$ cat config.mk
export PLATFORM = asap7
export DESIGN_NAME = rotate_sequencer
export DESIGN_NICKNAME = d
export VERILOG_FILES = /design/src/rtl/rotate_pkg.sv /design/src/rtl/debouncer.sv /design/src/rtl/rotate_sequencer.sv
export SDC_FILE = /design/constraint.sdc
export NUM_CORES = 1
export LEC_CHECK = 0
export CORE_UTILIZATION = 35
export CORNER = TC
export CTS_CLUSTER_DIAMETER = 30
export DETAILED_ROUTE_END_ITERATION = 10
export DONT_BUFFER_PORTS = 1
export PLACE_DENSITY_LB_ADDON = 0.08
export SETUP_SLACK_MARGIN = 20.0
export SLEW_MARGIN = 20
export SYNTH_ARGS = -nofsm -noshare
export SYNTH_HDL_FRONTEND = slang
export SYNTH_SLANG_ARGS = --single-unit
export TNS_END_PERCENT = 5
$ cat constraint.sdc
# times in ps, capacitances in fF
create_clock -name clk -period 340 [get_ports clk]
set_input_delay 34 -clock clk [delete_from_list [all_inputs] [get_ports clk]]
set_output_delay 34 -clock clk [all_outputs]
set_load 5 [all_outputs]
$ cat src/rtl/rotate_pkg.sv
`default_nettype none
// ============================================================================
//  Module      : rotate_pkg
//  Description : Shared types, default constants and rotation helpers for the
//                rotate_sequencer block (FSM state, rotation direction).
//  Revision    : 1.0 - initial release
// ============================================================================
package rotate_pkg;

    // Operating mode of the sequencer.
    typedef enum logic [0:0] {
        MANUAL = 1'b0,
        AUTO   = 1'b1
    } state_t;

    // Direction of the most recent rotation; also used by automatic stepping.
    typedef enum logic [0:0] {
        RIGHT = 1'b0,
        LEFT  = 1'b1
    } dir_t;

    localparam int c_default_debounce_cycles = 1_000_000;
    localparam int c_default_auto_period     = 50_000_000;

    // Circular rotation of the 16-bit pattern by one or two places.
    function automatic logic [15:0] rotate16(
        input logic [15:0] v,
        input dir_t        d,
        input logic        step2
    );
        logic [15:0] r;
        if (d == RIGHT) begin
            r = step2 ? {v[1:0], v[15:2]} : {v[0], v[15:1]};
        end else begin
            r = step2 ? {v[13:0], v[15:14]} : {v[14:0], v[15]};
        end
        return r;
    endfunction

    // Position tracks net rotation modulo 16: right adds, left subtracts.
    function automatic logic [3:0] next_pos(
        input logic [3:0] p,
        input dir_t       d,
        input logic       step2
    );
        logic [3:0] s;
        s = step2 ? 4'd2 : 4'd1;
        return (d == RIGHT) ? (p + s) : (p - s);
    endfunction

endpackage : rotate_pkg
`default_nettype wire

$ cat src/rtl/debouncer.sv
`default_nettype none
// ============================================================================
//  Module      : debouncer
//  Description : Two-flop synchronizer, consecutive-sample debounce counter and
//                rising-edge press pulse for one raw push button.
//  Ports       : clk      - system clock
//                rst_n    - synchronous active-low reset
//                btn_raw  - asynchronous raw button input
//                level    - debounced button level
//                press    - one-cycle pulse on a debounced 0->1 transition
//  Revision    : 1.0 - initial release
// ============================================================================
module debouncer #(
    parameter int DEBOUNCE_CYCLES = 1_000_000
) (
    input  logic clk,
    input  logic rst_n,
    input  logic btn_raw,
    output logic level,
    output logic press
);

    localparam int c_cnt_w = (DEBOUNCE_CYCLES > 1) ? $clog2(DEBOUNCE_CYCLES) : 1;
    localparam logic [c_cnt_w-1:0] c_cnt_last = c_cnt_w'(DEBOUNCE_CYCLES - 1);

    logic [1:0]         r_sync;
    logic [2:0]         r_arm;
    logic [c_cnt_w-1:0] r_cnt;
    logic               r_level;
    logic               r_press;

    // r_arm fills with ones after reset; r_sync[1] carries a real sample once
    // r_arm[1] is set. On that first real sample the level is adopted without
    // a pulse, so a button held across reset release never produces an event.
    always_ff @(posedge clk) begin
        if (!rst_n) begin
            r_sync  <= 2'b00;
            r_arm   <= 3'b000;
            r_cnt   <= '0;
            r_level <= 1'b0;
            r_press <= 1'b0;
        end else begin
            r_sync  <= {r_sync[0], btn_raw};
            r_arm   <= {r_arm[1:0], 1'b1};
            r_press <= 1'b0;
            if (r_arm[1] && !r_arm[2]) begin
                r_level <= r_sync[1];
                r_cnt   <= '0;
            end else if (r_arm[2]) begin
                if (r_sync[1] != r_level) begin
                    if (r_cnt == c_cnt_last) begin
                        r_level <= r_sync[1];
                        r_press <= r_sync[1];
                        r_cnt   <= '0;
                    end else begin
                        r_cnt <= r_cnt + 1'b1;
                    end
                end else begin
                    r_cnt <= '0;
                end
            end
        end
    end

    assign level = r_level;
    assign press = r_press;

endmodule : debouncer
`default_nettype wire

$ cat src/rtl/rotate_sequencer.sv
`default_nettype none
// ============================================================================
//  Module      : rotate_sequencer
//  Description : 16-bit circular pattern rotator driven by debounced buttons,
//                with a manual mode and an automatic periodic-rotation mode.
//  Ports       : clk     - system clock
//                rst_n   - synchronous active-low reset
//                sw      - pattern load value
//                BTNR    - raw button, rotate right
//                BTNL    - raw button, rotate left
//                BTNC    - raw button, held level selects 2-bit step
//                BTNU    - raw button, load sw into pattern
//                BTND    - raw button, toggle automatic mode
//                led     - current pattern
//                pos     - net rotation position mod 16 since last load
//                auto_on - high while in automatic mode
//  Revision    : 1.0 - initial release
// ============================================================================
module rotate_sequencer
    import rotate_pkg::*;
#(
    parameter int DEBOUNCE_CYCLES = c_default_debounce_cycles,
    parameter int AUTO_PERIOD     = c_default_auto_period
) (
    input  logic        clk,
    input  logic        rst_n,
    input  logic [15:0] sw,
    input  logic        BTNR,
    input  logic        BTNL,
    input  logic        BTNC,
    input  logic        BTNU,
    input  logic        BTND,
    output logic [15:0] led,
    output logic [3:0]  pos,
    output logic        auto_on
);

    localparam int c_idx_r  = 0;
    localparam int c_idx_l  = 1;
    localparam int c_idx_c  = 2;
    localparam int c_idx_u  = 3;
    localparam int c_idx_d  = 4;
    localparam int c_nbtn   = 5;

    localparam int c_presc_w = (AUTO_PERIOD > 1) ? $clog2(AUTO_PERIOD) : 1;
    localparam logic [c_presc_w-1:0] c_presc_last = c_presc_w'(AUTO_PERIOD - 1);

    logic [c_nbtn-1:0] w_raw;
    logic [c_nbtn-1:0] w_level;
    logic [c_nbtn-1:0] w_press;
    logic [3:0]        w_unused_levels;

    logic              w_step2;
    logic              w_load;
    logic              w_rot_r;
    logic              w_rot_l;
    logic              w_toggle;

    logic [15:0]          r_led;
    logic [3:0]           r_pos;
    dir_t                 r_dir;
    state_t               r_state;
    logic                 r_auto_on;
    logic [c_presc_w-1:0] r_presc;

    assign w_raw = {BTND, BTNU, BTNC, BTNL, BTNR};

    generate
        for (genvar gi = 0; gi < c_nbtn; gi++) begin : g_debounce
            debouncer #(
                .DEBOUNCE_CYCLES (DEBOUNCE_CYCLES)
            ) u_debouncer (
                .clk     (clk),
                .rst_n   (rst_n),
                .btn_raw (w_raw[gi]),
                .level   (w_level[gi]),
                .press   (w_press[gi])
            );
        end
    endgenerate

    // Only the step-select button is used as a level; the rest act on presses.
    assign w_unused_levels = {w_level[c_idx_d], w_level[c_idx_u],
                              w_level[c_idx_l], w_level[c_idx_r]};

    assign w_step2  = w_level[c_idx_c];
    assign w_load   = w_press[c_idx_u];
    assign w_rot_r  = w_press[c_idx_r];
    assign w_rot_l  = w_press[c_idx_l];
    assign w_toggle = w_press[c_idx_d];

    always_ff @(posedge clk) begin
        if (!rst_n) begin
            r_led     <= 16'h0000;
            r_pos     <= 4'd0;
            r_dir     <= RIGHT;
            r_state   <= MANUAL;
            r_auto_on <= 1'b0;
            r_presc   <= '0;
        end else begin
            // Load beats rotation; opposing simultaneous rotations cancel and
            // fall through to the automatic-step path.
            if (w_load) begin
                r_led   <= sw;
                r_pos   <= 4'd0;
                r_presc <= '0;
            end else if (w_rot_r ^ w_rot_l) begin
                if (w_rot_r) begin
                    r_led <= rotate16(r_led, RIGHT, w_step2);
                    r_pos <= next_pos(r_pos, RIGHT, w_step2);
                    r_dir <= RIGHT;
                end else begin
                    r_led <= rotate16(r_led, LEFT, w_step2);
                    r_pos <= next_pos(r_pos, LEFT, w_step2);
                    r_dir <= LEFT;
                end
                r_presc <= '0;
            end else if (r_state == AUTO) begin
                if (r_presc == c_presc_last) begin
                    r_presc <= '0;
                    r_led   <= rotate16(r_led, r_dir, w_step2);
                    r_pos   <= next_pos(r_pos, r_dir, w_step2);
                end else begin
                    r_presc <= r_presc + 1'b1;
                end
            end

            // Mode toggle composes with whatever happened above; entering
            // either mode restarts the period.
            if (w_toggle) begin
                r_state   <= (r_state == AUTO) ? MANUAL : AUTO;
                r_auto_on <= (r_state == MANUAL);
                r_presc   <= '0;
            end
        end
    end

    assign led     = r_led;
    assign pos     = r_pos;
    assign auto_on = r_auto_on;

endmodule : rotate_sequencer
`default_nettype wire

$ cat asap7_excerpts/config.mk
# From asap7/config.mk (excerpt)
# A value set with ?= is a default, which the design's own settings replace.
export DONT_USE_CELLS          = *x1p*_ASAP7* *xp*_ASAP7*
export DONT_USE_CELLS          += SDF* ICG*
export IO_PLACER_H             ?= M4
export IO_PLACER_V             ?= M5
export PLACE_DENSITY ?= 0.60
export MIN_ROUTING_LAYER       ?= M2
export MIN_CLK_ROUTING_LAYER   ?= M4
export MAX_ROUTING_LAYER       ?= M7
$ cat asap7_excerpts/tech.lef
# From asap7/lef/asap7_tech_1x_201209.lef (excerpt)
LAYER M1
  TYPE ROUTING ;
  DIRECTION VERTICAL ;
  PITCH 0.036 ;
  WIDTH 0.018 ;
END M1
LAYER M2
  TYPE ROUTING ;
  DIRECTION HORIZONTAL ;
  WIDTH 0.018 ;
  PITCH 0.045 0.036 ;
END M2
LAYER M3
  TYPE ROUTING ;
  DIRECTION VERTICAL ;
  PITCH 0.036 ;
  WIDTH 0.018 ;
END M3
LAYER M4
  TYPE ROUTING ;
  DIRECTION HORIZONTAL ;
  PITCH 0.048 ;
  WIDTH 0.024 ;
END M4
LAYER M5
  TYPE ROUTING ;
  DIRECTION VERTICAL ;
  PITCH 0.048 ;
  WIDTH 0.024 ;
END M5
LAYER M6
  TYPE ROUTING ;
  DIRECTION HORIZONTAL ;
  PITCH 0.064 ;
  WIDTH 0.032 ;
END M6
LAYER M7
  TYPE ROUTING ;
  DIRECTION VERTICAL ;
  PITCH 0.064 ;
  WIDTH 0.032 ;
  TYPE ROUTING ;
  DIRECTION VERTICAL ;
END M7
# From asap7/lef/asap7sc7p5t_28_R_1x_220121a.lef (excerpt)
SITE asap7sc7p5t
  CLASS CORE ;
  SIZE 0.054 BY 0.270 ;
END asap7sc7p5t
$ cat asap7_excerpts/setRC.tcl
# From asap7/setRC.tcl (excerpt)
# kohm/um and fF/um, for estimates until the routed wires are extracted.
set_layer_rc -layer M2 -resistance 4.62311E-02 -capacitance 1.84542E-01
set_layer_rc -layer M3 -resistance 3.63251E-02 -capacitance 1.53955E-01
set_layer_rc -layer M4 -resistance 2.03083E-02 -capacitance 1.89434E-01
set_layer_rc -layer M5 -resistance 1.93005E-02 -capacitance 1.71593E-01
set_layer_rc -layer M6 -resistance 1.18619E-02 -capacitance 1.76146E-01
set_layer_rc -layer M7 -resistance 1.25311E-02 -capacitance 1.47030E-01
set_wire_rc -signal -resistance 3.23151E-02 -capacitance 1.73323E-01
set_wire_rc -clock -resistance 5.13971E-02 -capacitance 1.44549E-01
$ cat asap7_excerpts/cells.lib
/* Excerpt of the cell library that the flow read, with its values unchanged. Cells: for some kinds
   of gate, the type with the most instances after synthesis. Some cells of the worst setup path
   after layout are included. Some of that path's arcs have their delay table, with only the index
   points near the path's slews and loads. Where several tables fit an arc's edges, the slowest sets
   its delay; tables that set no delay on this path are left out. The other tables are samples, cut
   to their first index points. All files have the units and conditions of the first. Everything
   else is left out. */
/* asap7/lib/NLDM/asap7sc7p5t_INVBUF_RVT_TT_nldm_220122.lib.gz */
library (asap7sc7p5t_INVBUF_RVT_TT_nldm_211120) {
  delay_model : table_lookup;
  capacitive_load_unit (1,ff);
  leakage_power_unit : "1pW";
  time_unit : "1ps";
  voltage_unit : "1V";
  nom_temperature : 25;
  nom_voltage : 0.7;
  operating_conditions (PVT_0P7V_25C) {
    process : 1;
    temperature : 25;
    voltage : 0.7;
  }
  cell (INVx1_ASAP7_75t_R) {
    area : 0.04374;
    leakage_power () {
      value : 51.1588;
    }
    pin (Y) {
      direction : output;
      function : "!A";
      max_capacitance : 46.08;
    }
    pin (A) {
      direction : input;
      capacitance : 0.619928;
      rise_capacitance : 0.619928;
      fall_capacitance : 0.619647;
    }
  }
}
/* asap7/lib/NLDM/asap7sc7p5t_SEQ_RVT_TT_nldm_220123.lib */
library (asap7sc7p5t_SEQ_RVT_TT_nldm_220123) {
  lu_table_template (delay_template_7x7) {
    variable_1 : input_net_transition;
    variable_2 : total_output_net_capacitance;
  }
  power_lut_template (passive_power_template_7x1) {
    variable_1 : input_transition_time;
  }
  cell (DFFHQNx1_ASAP7_75t_R) {
    area : 0.2916;
    leakage_power () {
      value : 229.737;
    }
    pin (QN) {
      direction : output;
      function : "IQN";
      max_capacitance : 46.08;
      timing () {
        related_pin : "CLK";
        timing_sense : non_unate;
        timing_type : rising_edge;
        cell_fall (delay_template_7x7) {
          index_1 ("10, 20, 40");
          index_2 ("1.44, 2.88");
          values ( \
            "52.3665, 60.6831", \
            "55.6394, 63.9543", \
            "61.2689, 69.5821" \
          );
        }
      }
    }
    pin (CLK) {
      direction : input;
      capacitance : 0.474736;
      rise_capacitance : 0.474467;
      fall_capacitance : 0.474736;
      internal_power () {
        when : "(!D * !QN)";
        fall_power (passive_power_template_7x1) {
          index_1 ("5, 10, 20");
          values ( \
            "0.573837, 0.570405, 0.564506" \
          );
        }
      }
    }
    pin (D) {
      direction : input;
      capacitance : 0.558822;
      rise_capacitance : 0.558822;
      fall_capacitance : 0.555706;
    }
    ff (IQN,IQNN) {
      clocked_on : "CLK";
      next_state : "!D";
    }
  }
}
/* asap7/lib/NLDM/asap7sc7p5t_SIMPLE_RVT_TT_nldm_211120.lib.gz */
library (asap7sc7p5t_SIMPLE_RVT_TT_nldm_211120) {
  lu_table_template (delay_template_7x7_x1) {
    variable_1 : input_net_transition;
    variable_2 : total_output_net_capacitance;
  }
  power_lut_template (power_template_7x7_x1) {
    variable_1 : input_transition_time;
    variable_2 : total_output_net_capacitance;
  }
  cell (AND2x2_ASAP7_75t_R) {
    area : 0.08748;
    leakage_power () {
      value : 149.786;
    }
    pin (Y) {
      direction : output;
      function : "(A * B)";
      max_capacitance : 92.16;
      timing () {
        related_pin : "B";
        timing_sense : positive_unate;
        timing_type : combinational;
        cell_rise (delay_template_7x7_x1) {
          index_1 ("5, 10, 20");
          index_2 ("1.44, 2.88, 5.76");
          values ( \
            "19.3874, 22.9997, 29.2926", \
            "21.042, 24.6474, 30.9179", \
            "24.0901, 27.6689, 33.958" \
          );
        }
      }
      internal_power () {
        related_pin : "B";
        rise_power (power_template_7x7_x1) {
          index_1 ("5, 10, 20");
          index_2 ("1.44, 2.88, 5.76");
          values ( \
            "0.175097, 0.183024, 0.191141", \
            "0.171715, 0.179555, 0.187858", \
            "0.165623, 0.170173, 0.177414" \
          );
        }
      }
    }
    pin (A) {
      direction : input;
      capacitance : 0.483326;
      rise_capacitance : 0.483326;
      fall_capacitance : 0.470103;
    }
    pin (B) {
      direction : input;
      capacitance : 0.526322;
      rise_capacitance : 0.526025;
      fall_capacitance : 0.526322;
    }
  }
  cell (OR3x1_ASAP7_75t_R) {
    area : 0.08748;
    pin (Y) {
      direction : output;
      function : "(A) + (B) + (C)";
      max_capacitance : 46.08;
      timing () {
        related_pin : "C";
        timing_sense : positive_unate;
        timing_type : combinational;
        cell_fall (delay_template_7x7_x1) {
          index_1 ("20, 40, 80");
          index_2 ("1.44, 2.88");
          values ( \
            "34.7543, 40.6799", \
            "38.4776, 44.4442", \
            "43.9123, 50.0861" \
          );
        }
      }
    }
    pin (A) {
      direction : input;
      capacitance : 0.591509;
      rise_capacitance : 0.591509;
      fall_capacitance : 0.589412;
    }
    pin (B) {
      direction : input;
      capacitance : 0.553062;
      rise_capacitance : 0.541743;
      fall_capacitance : 0.553062;
    }
    pin (C) {
      direction : input;
      capacitance : 0.553348;
      rise_capacitance : 0.540973;
      fall_capacitance : 0.553348;
    }
  }
  cell (OR4x1_ASAP7_75t_R) {
    area : 0.10206;
    pin (Y) {
      direction : output;
      function : "(A) + (B) + (C) + (D)";
      max_capacitance : 46.08;
      timing () {
        related_pin : "C";
        timing_sense : positive_unate;
        timing_type : combinational;
        cell_fall (delay_template_7x7_x1) {
          index_1 ("20, 40");
          index_2 ("1.44, 2.88");
          values ( \
            "43.1296, 49.7185", \
            "46.9748, 53.553" \
          );
        }
      }
      timing () {
        related_pin : "D";
        timing_sense : positive_unate;
        timing_type : combinational;
        cell_fall (delay_template_7x7_x1) {
          index_1 ("20, 40");
          index_2 ("0.72, 1.44, 2.88, 5.76");
          values ( \
            "39.549, 43.6281, 50.2253, 61.2706", \
            "42.9612, 47.0284, 53.5922, 64.6341" \
          );
        }
      }
    }
    pin (A) {
      direction : input;
      capacitance : 0.596175;
      rise_capacitance : 0.596175;
      fall_capacitance : 0.592498;
    }
    pin (B) {
      direction : input;
      capacitance : 0.551855;
      rise_capacitance : 0.541074;
      fall_capacitance : 0.551855;
    }
    pin (C) {
      direction : input;
      capacitance : 0.547777;
      rise_capacitance : 0.537029;
      fall_capacitance : 0.547777;
    }
    pin (D) {
      direction : input;
      capacitance : 0.567232;
      rise_capacitance : 0.554792;
      fall_capacitance : 0.567232;
    }
  }
  cell (XNOR2x2_ASAP7_75t_R) {
    area : 0.16038;
    pin (Y) {
      direction : output;
      function : "(A * B) + (!A * !B)";
      max_capacitance : 92.16;
      timing () {
        related_pin : "B";
        timing_sense : negative_unate;
        timing_type : combinational;
        when : "!A";
        cell_rise (delay_template_7x7_x1) {
          index_1 ("10, 20, 40");
          index_2 ("1.44, 2.88");
          values ( \
            "29.7374, 33.0178", \
            "32.7222, 36.0274", \
            "37.669, 40.9712" \
          );
        }
      }
    }
    pin (A) {
      direction : input;
      capacitance : 0.972655;
      rise_capacitance : 0.968393;
      fall_capacitance : 0.972655;
    }
    pin (B) {
      direction : input;
      capacitance : 0.940348;
      rise_capacitance : 0.940348;
      fall_capacitance : 0.83577;
    }
  }
}
======== The excerpt's cells in the synthesized netlist ========
cells by type
  cell              number  area (um^2)
  DFFHQNx1          170     49.572
  INVx1             104     4.549
  AND2x2            87      7.611
  OR3x1             63      5.511
  OR4x1             43      4.389
  XNOR2x2           14      2.245
  other types (29)  519     54.310
  total             1,000   128.187

======== Slew, load and delay along the final worst setup path ========
Loads are pin plus wire capacitance. Wire resistance can move a delay away from a plain table lookup.
launch
  path kind ............................... register to register
  clock arrival at the launching flip-flop .. 87.1 ps
arcs
  cell      timing arc  transitions   wire delay to the input (ps)  slew at the input (ps)  output load (fF)  cell delay (ps)  arrival at the output (ps)
  DFFHQNx1  CLK to QN   rise to fall  0.0                           17.5                    2.28              59.6             146.7
  OR4x1     C to Y      fall to fall  0.1                           31.4                    2.87              51.7             198.6
  OR4x1     D to Y      fall to fall  0.3                           29.5                    3.58              54.3             253.1
  OR4x1     D to Y      fall to fall  0.4                           34.9                    2.40              50.4             304.0
  OR3x1     C to Y      fall to fall  0.2                           26.5                    2.33              39.5             343.7
  XNOR2x2   B to Y      fall to rise  0.2                           23.5                    0.70              31.9             375.7
  AND2x2    B to Y      rise to rise  0.1                           9.5                     0.62              18.8             394.6
at the end point
  data arrival time ....................... 394.7 ps
  data required time ...................... 413.9 ps
  path slack .............................. 19.2 ps

==> run_results.csv <==
group,metric,value,unit
critical_path,cpMaxStageDelayCell,"DFFHQNx1",
global_route,grt_pass1_wl,3.87,mm
synthesis,syn_area_per_cell,0.128,um^2
final_layout,diodes,0,
drt,avgViaCountPerCell,6.73,
sta,worstMarginPinSlew,155,ps
critical_path,path_class,"reg2reg",
floorplan,dieWidth,21.1,um
clocking,cts_tree,"built",
drt,routed_wl,2.32,mm
floorplan,design.core.area,360,um^2
synthesis,synth-async-reset-ratio,0,%
drt,wl_per_cell,1.80,um
floorplan,chipHeight,21.1,um
hold_path,holdPathStages,5,
synthesis,yosys.cell_types.count,35,
global_route,gr-usage-all-layers,6.48,%
synthesis,ys_warn_count,1,
final_layout,drive_above_1_share,38.9,%
synthesis,synth_top_cell_by_area,"DFFHQNx1",
synthesis,synthCells,1000,
clocking,clk_pin_slew,19,ps
drt,ant_nets,0,
sta,hold_viol,0,
run,maxCapViolations,0,
pwr,p_clk_share,46.8,%
pwr,swShare,23.3,%
outcome,status,"finished, final reports clean",
sta,period_share,94.3,%
floorplan,rows,70,
final_layout,nets,1163,
synthesis,synthTopCellsByArea,"DFFHQNx1 (39%), OA21x2 (6.1%), AND2x2 (5.9%)",
sta,setup_viol,0,
pwr,power-per-cell-area,8560,nW/um^2
pwr,seqPwrFrac,46.9,%
critical_path,cp.required,414,ps
drt,drc,0,
critical_path,end_kind,"flip-flop",
synthesis,synth_nets,1023,
drt,firstDrtPassIters,3,
critical_path,start_kind,"flip-flop",
final_layout,utilization,41.3,%
global_route,grt_pass1_vias,8270,
pwr,power_frac_comb,6.3,%
sta,min_period,321,ps
clocking,numCtsBuffers,17,
critical_path,ff2ff_path_depth,6,
place,place.gp.congestion,0.524,
synthesis,ys_ff_latch,170,
critical_path,path_common_cell,"OR4x1",
floorplan,start_util,35.6,%
sta,slew_headroom,51.7,%
synthesis,seq_area_frac_synth,38.7,%
drt,m4_length,86,um
floorplan,die-area,447,um^2
sta,holdWs,14.8,ps
drt,dr.first_iter.drc_count,236,
sta,drv_slew,0,
sta,rsz0062_at_grt,"true",
synthesis,netlist.area_leader.share,38.7,%
global_route,grt_max_degree,45,
clocking,clock-sinks,170,
sta,fmax,3.12,GHz
clocking,cts_buffer_depth,2,
place,hpwlAfterDp,1.58,mm
pwr,leakage,0.149,uW
pwr,ir_drop,0.00426,V
drt,drt-m2-wl,1.08,mm
drt,vias,8701,
clocking,htreeDepth,4,
pwr,internal_power,978,uW
critical_path,cp_max_fo,5,
sta,finalClockSkew,6.35,ps
place,portBuffers,0,
critical_path,slowest_delay,60,ps
pwr,p_switching,298,uW
synthesis,synth_top_flop_cell,"DFFHQNx1",
clocking,cts_root_buf,"BUFx4",
final_layout,final.fill_count,1807,
hold_path,hp-class,"in2reg",
clocking,worstSkewPairLatency,88,ps
critical_path,cp_cell_sequence,"OR4x1, OR4x1, OR4x1, OR3x1, XNOR2x2, AND2x2",
floorplan,ios,44,
critical_path,arrival,395,ps
drt,route.m3.wl,1.12,mm
final_layout,areaGrowthSynthToFinish,16.2,%
global_route,overflow,0,
synthesis,syn_area,128,um^2
[metrics by stage]
step                instances  setup TNS, ps  total power, uW  area (um^2)  worst slack [ps]
floorplan                1000          -12.2              676          128             -7.71
global placement         1169              0              683          136              12.6
detailed placement       1169              0              683          136              10.9
CTS                      1287              0             1290          148              15.9
global route             1293              0             1310          149              11.1
finish                   1293              0             1280          149              19.2
[state kept, by name, indices dropped and copies added (netlist names)]
signal	flops
g_debounce.u_debouncer.level	5
g_debounce.u_debouncer.press	4
g_debounce.u_debouncer.r_arm	3
g_debounce.u_debouncer.r_cnt	100
g_debounce.u_debouncer.r_sync	10
led	16
pos	4
r_dir	1
r_presc	26
r_state	1
[path summary, 6_finish.rpt]
check	startpoint	end	slack, ps
hold reg to reg	r_presc[5]	r_presc[5]	69
setup reg to reg	g_debounce[1].u_debouncer.r_cnt[2]	g_debounce[1].u_debouncer.r_cnt[13]	19
setup / recovery	g_debounce[1].u_debouncer.r_cnt[2]	g_debounce[1].u_debouncer.r_cnt[13]	19
hold / removal	BTNL	g_debounce[1].u_debouncer.r_sync[0]	15
[kinds of logic (layout without fill, tap and decap cells)]
kind of cell	Yosys count	in the layout	share of synthesized area (%)
AND/OR/NAND/NOR	441	441	31.8
AO/OA/AOI/OAI	195	195	17.5
flip-flops	170	170	38.7
buffers and inverters	145	298	5.97
XOR/XNOR	47	47	5.90
adder cells (fa/ha/maj)	2	2	0.205
[cells in the final DEF (no fill, tap or decap), drive strengths merged]
cell type / n
AOI211: 24
XOR2: 31
NOR3: 4
OA211: 9
AOI21: 7
OAI21: 39
AO221: 1
MAJ: 2
OA21: 76
NAND3: 2
NOR2: 31
BUF: 183
AND3: 80
AO31: 1
AO32: 4
OA31: 1
AO21: 31
AO22: 2
OR3: 64
AND2: 89
OR2: 28
OR5: 18
DFFHQN: 170
AND4: 19
INV: 114
AND5: 5
CKINVDC: 1
XNOR2: 16
NAND2: 58
OR4: 43
[critical path, delay by kind of cell, from the launching register on]
family / cells / cell delay, ps
AND/OR/NAND/NOR: 5 / 215
flip-flops: 1 / 60
XOR/XNOR: 1 / 32
[timing repair]
action,in CTS,in global routing
pin swaps,4,4
setup buffers,4,4
endpoints found under the setup margin,8,30
hold buffers,82,2
hold endpoints to repair,46,2
gates resized for setup,0,1
gates cloned,0,0
[power by group through the flow]
stage          logic, uW  clock network, uW  registers [uW]
6_report            79.8                597             599
5_1_grt             84.6                626             597
4_1_cts             80.1                608             599
3_5_place_dp        62.9                  0             620
3_3_place_gp        63.2                  0             620
2_1_floorplan       56.1                  0             620
[routing by layer]
| metal | vias to the layer above | global-route usage (%) | part of all wire, % |
|---|---|---|---|
| M7 | - | 0 | 0 |
| M6 | 0 | 0 | 0 |
| M5 | 0 | 1.62 | 1.9 |
| M4 | 43 | 1.74 | 3.7 |
| M3 | 199 | 12.7 | 48 |
| M2 | 4727 | 15.5 | 46 |
| M1 | 3732 | - | - |
[cells in the mapped netlist, types with 2 or more instances]
cell type  number
MAJx2           2
OA211x2         9
NOR3x1          4
NAND2x1        58
OR2x2          28
AND2x2         87
AO32x1          4
XNOR2x2        14
AO22x1          2
OR3x1          63
AND2x4          2
INVx1         104
AOI211x1       24
AND3x1         80
OA21x2         76
AND5x1          5
XOR2x2         31
NOR2x1         31
OR5x1          18
AND4x1         19
NAND3x1         2
XNOR2x1         2
OAI21x1        39
AOI21x1         7
OR4x1          43
DFFHQNx1      170
BUFx2          38
AO21x1         31
[area by class of cell]
type                       count  area [um^2]  share of cell area [%]
multi-input combinational    685         71.0                    47.7
sequential                   170         49.6                    33.3
timing repair buffer         162         13.2                    8.89
clock buffer                  21         5.12                    3.44
inverter                     104         4.55                    3.06
tap                          140         4.08                    2.74
clock inverter                11         1.33                   0.891
Note: power is estimated with default switching activity, not from simulation.
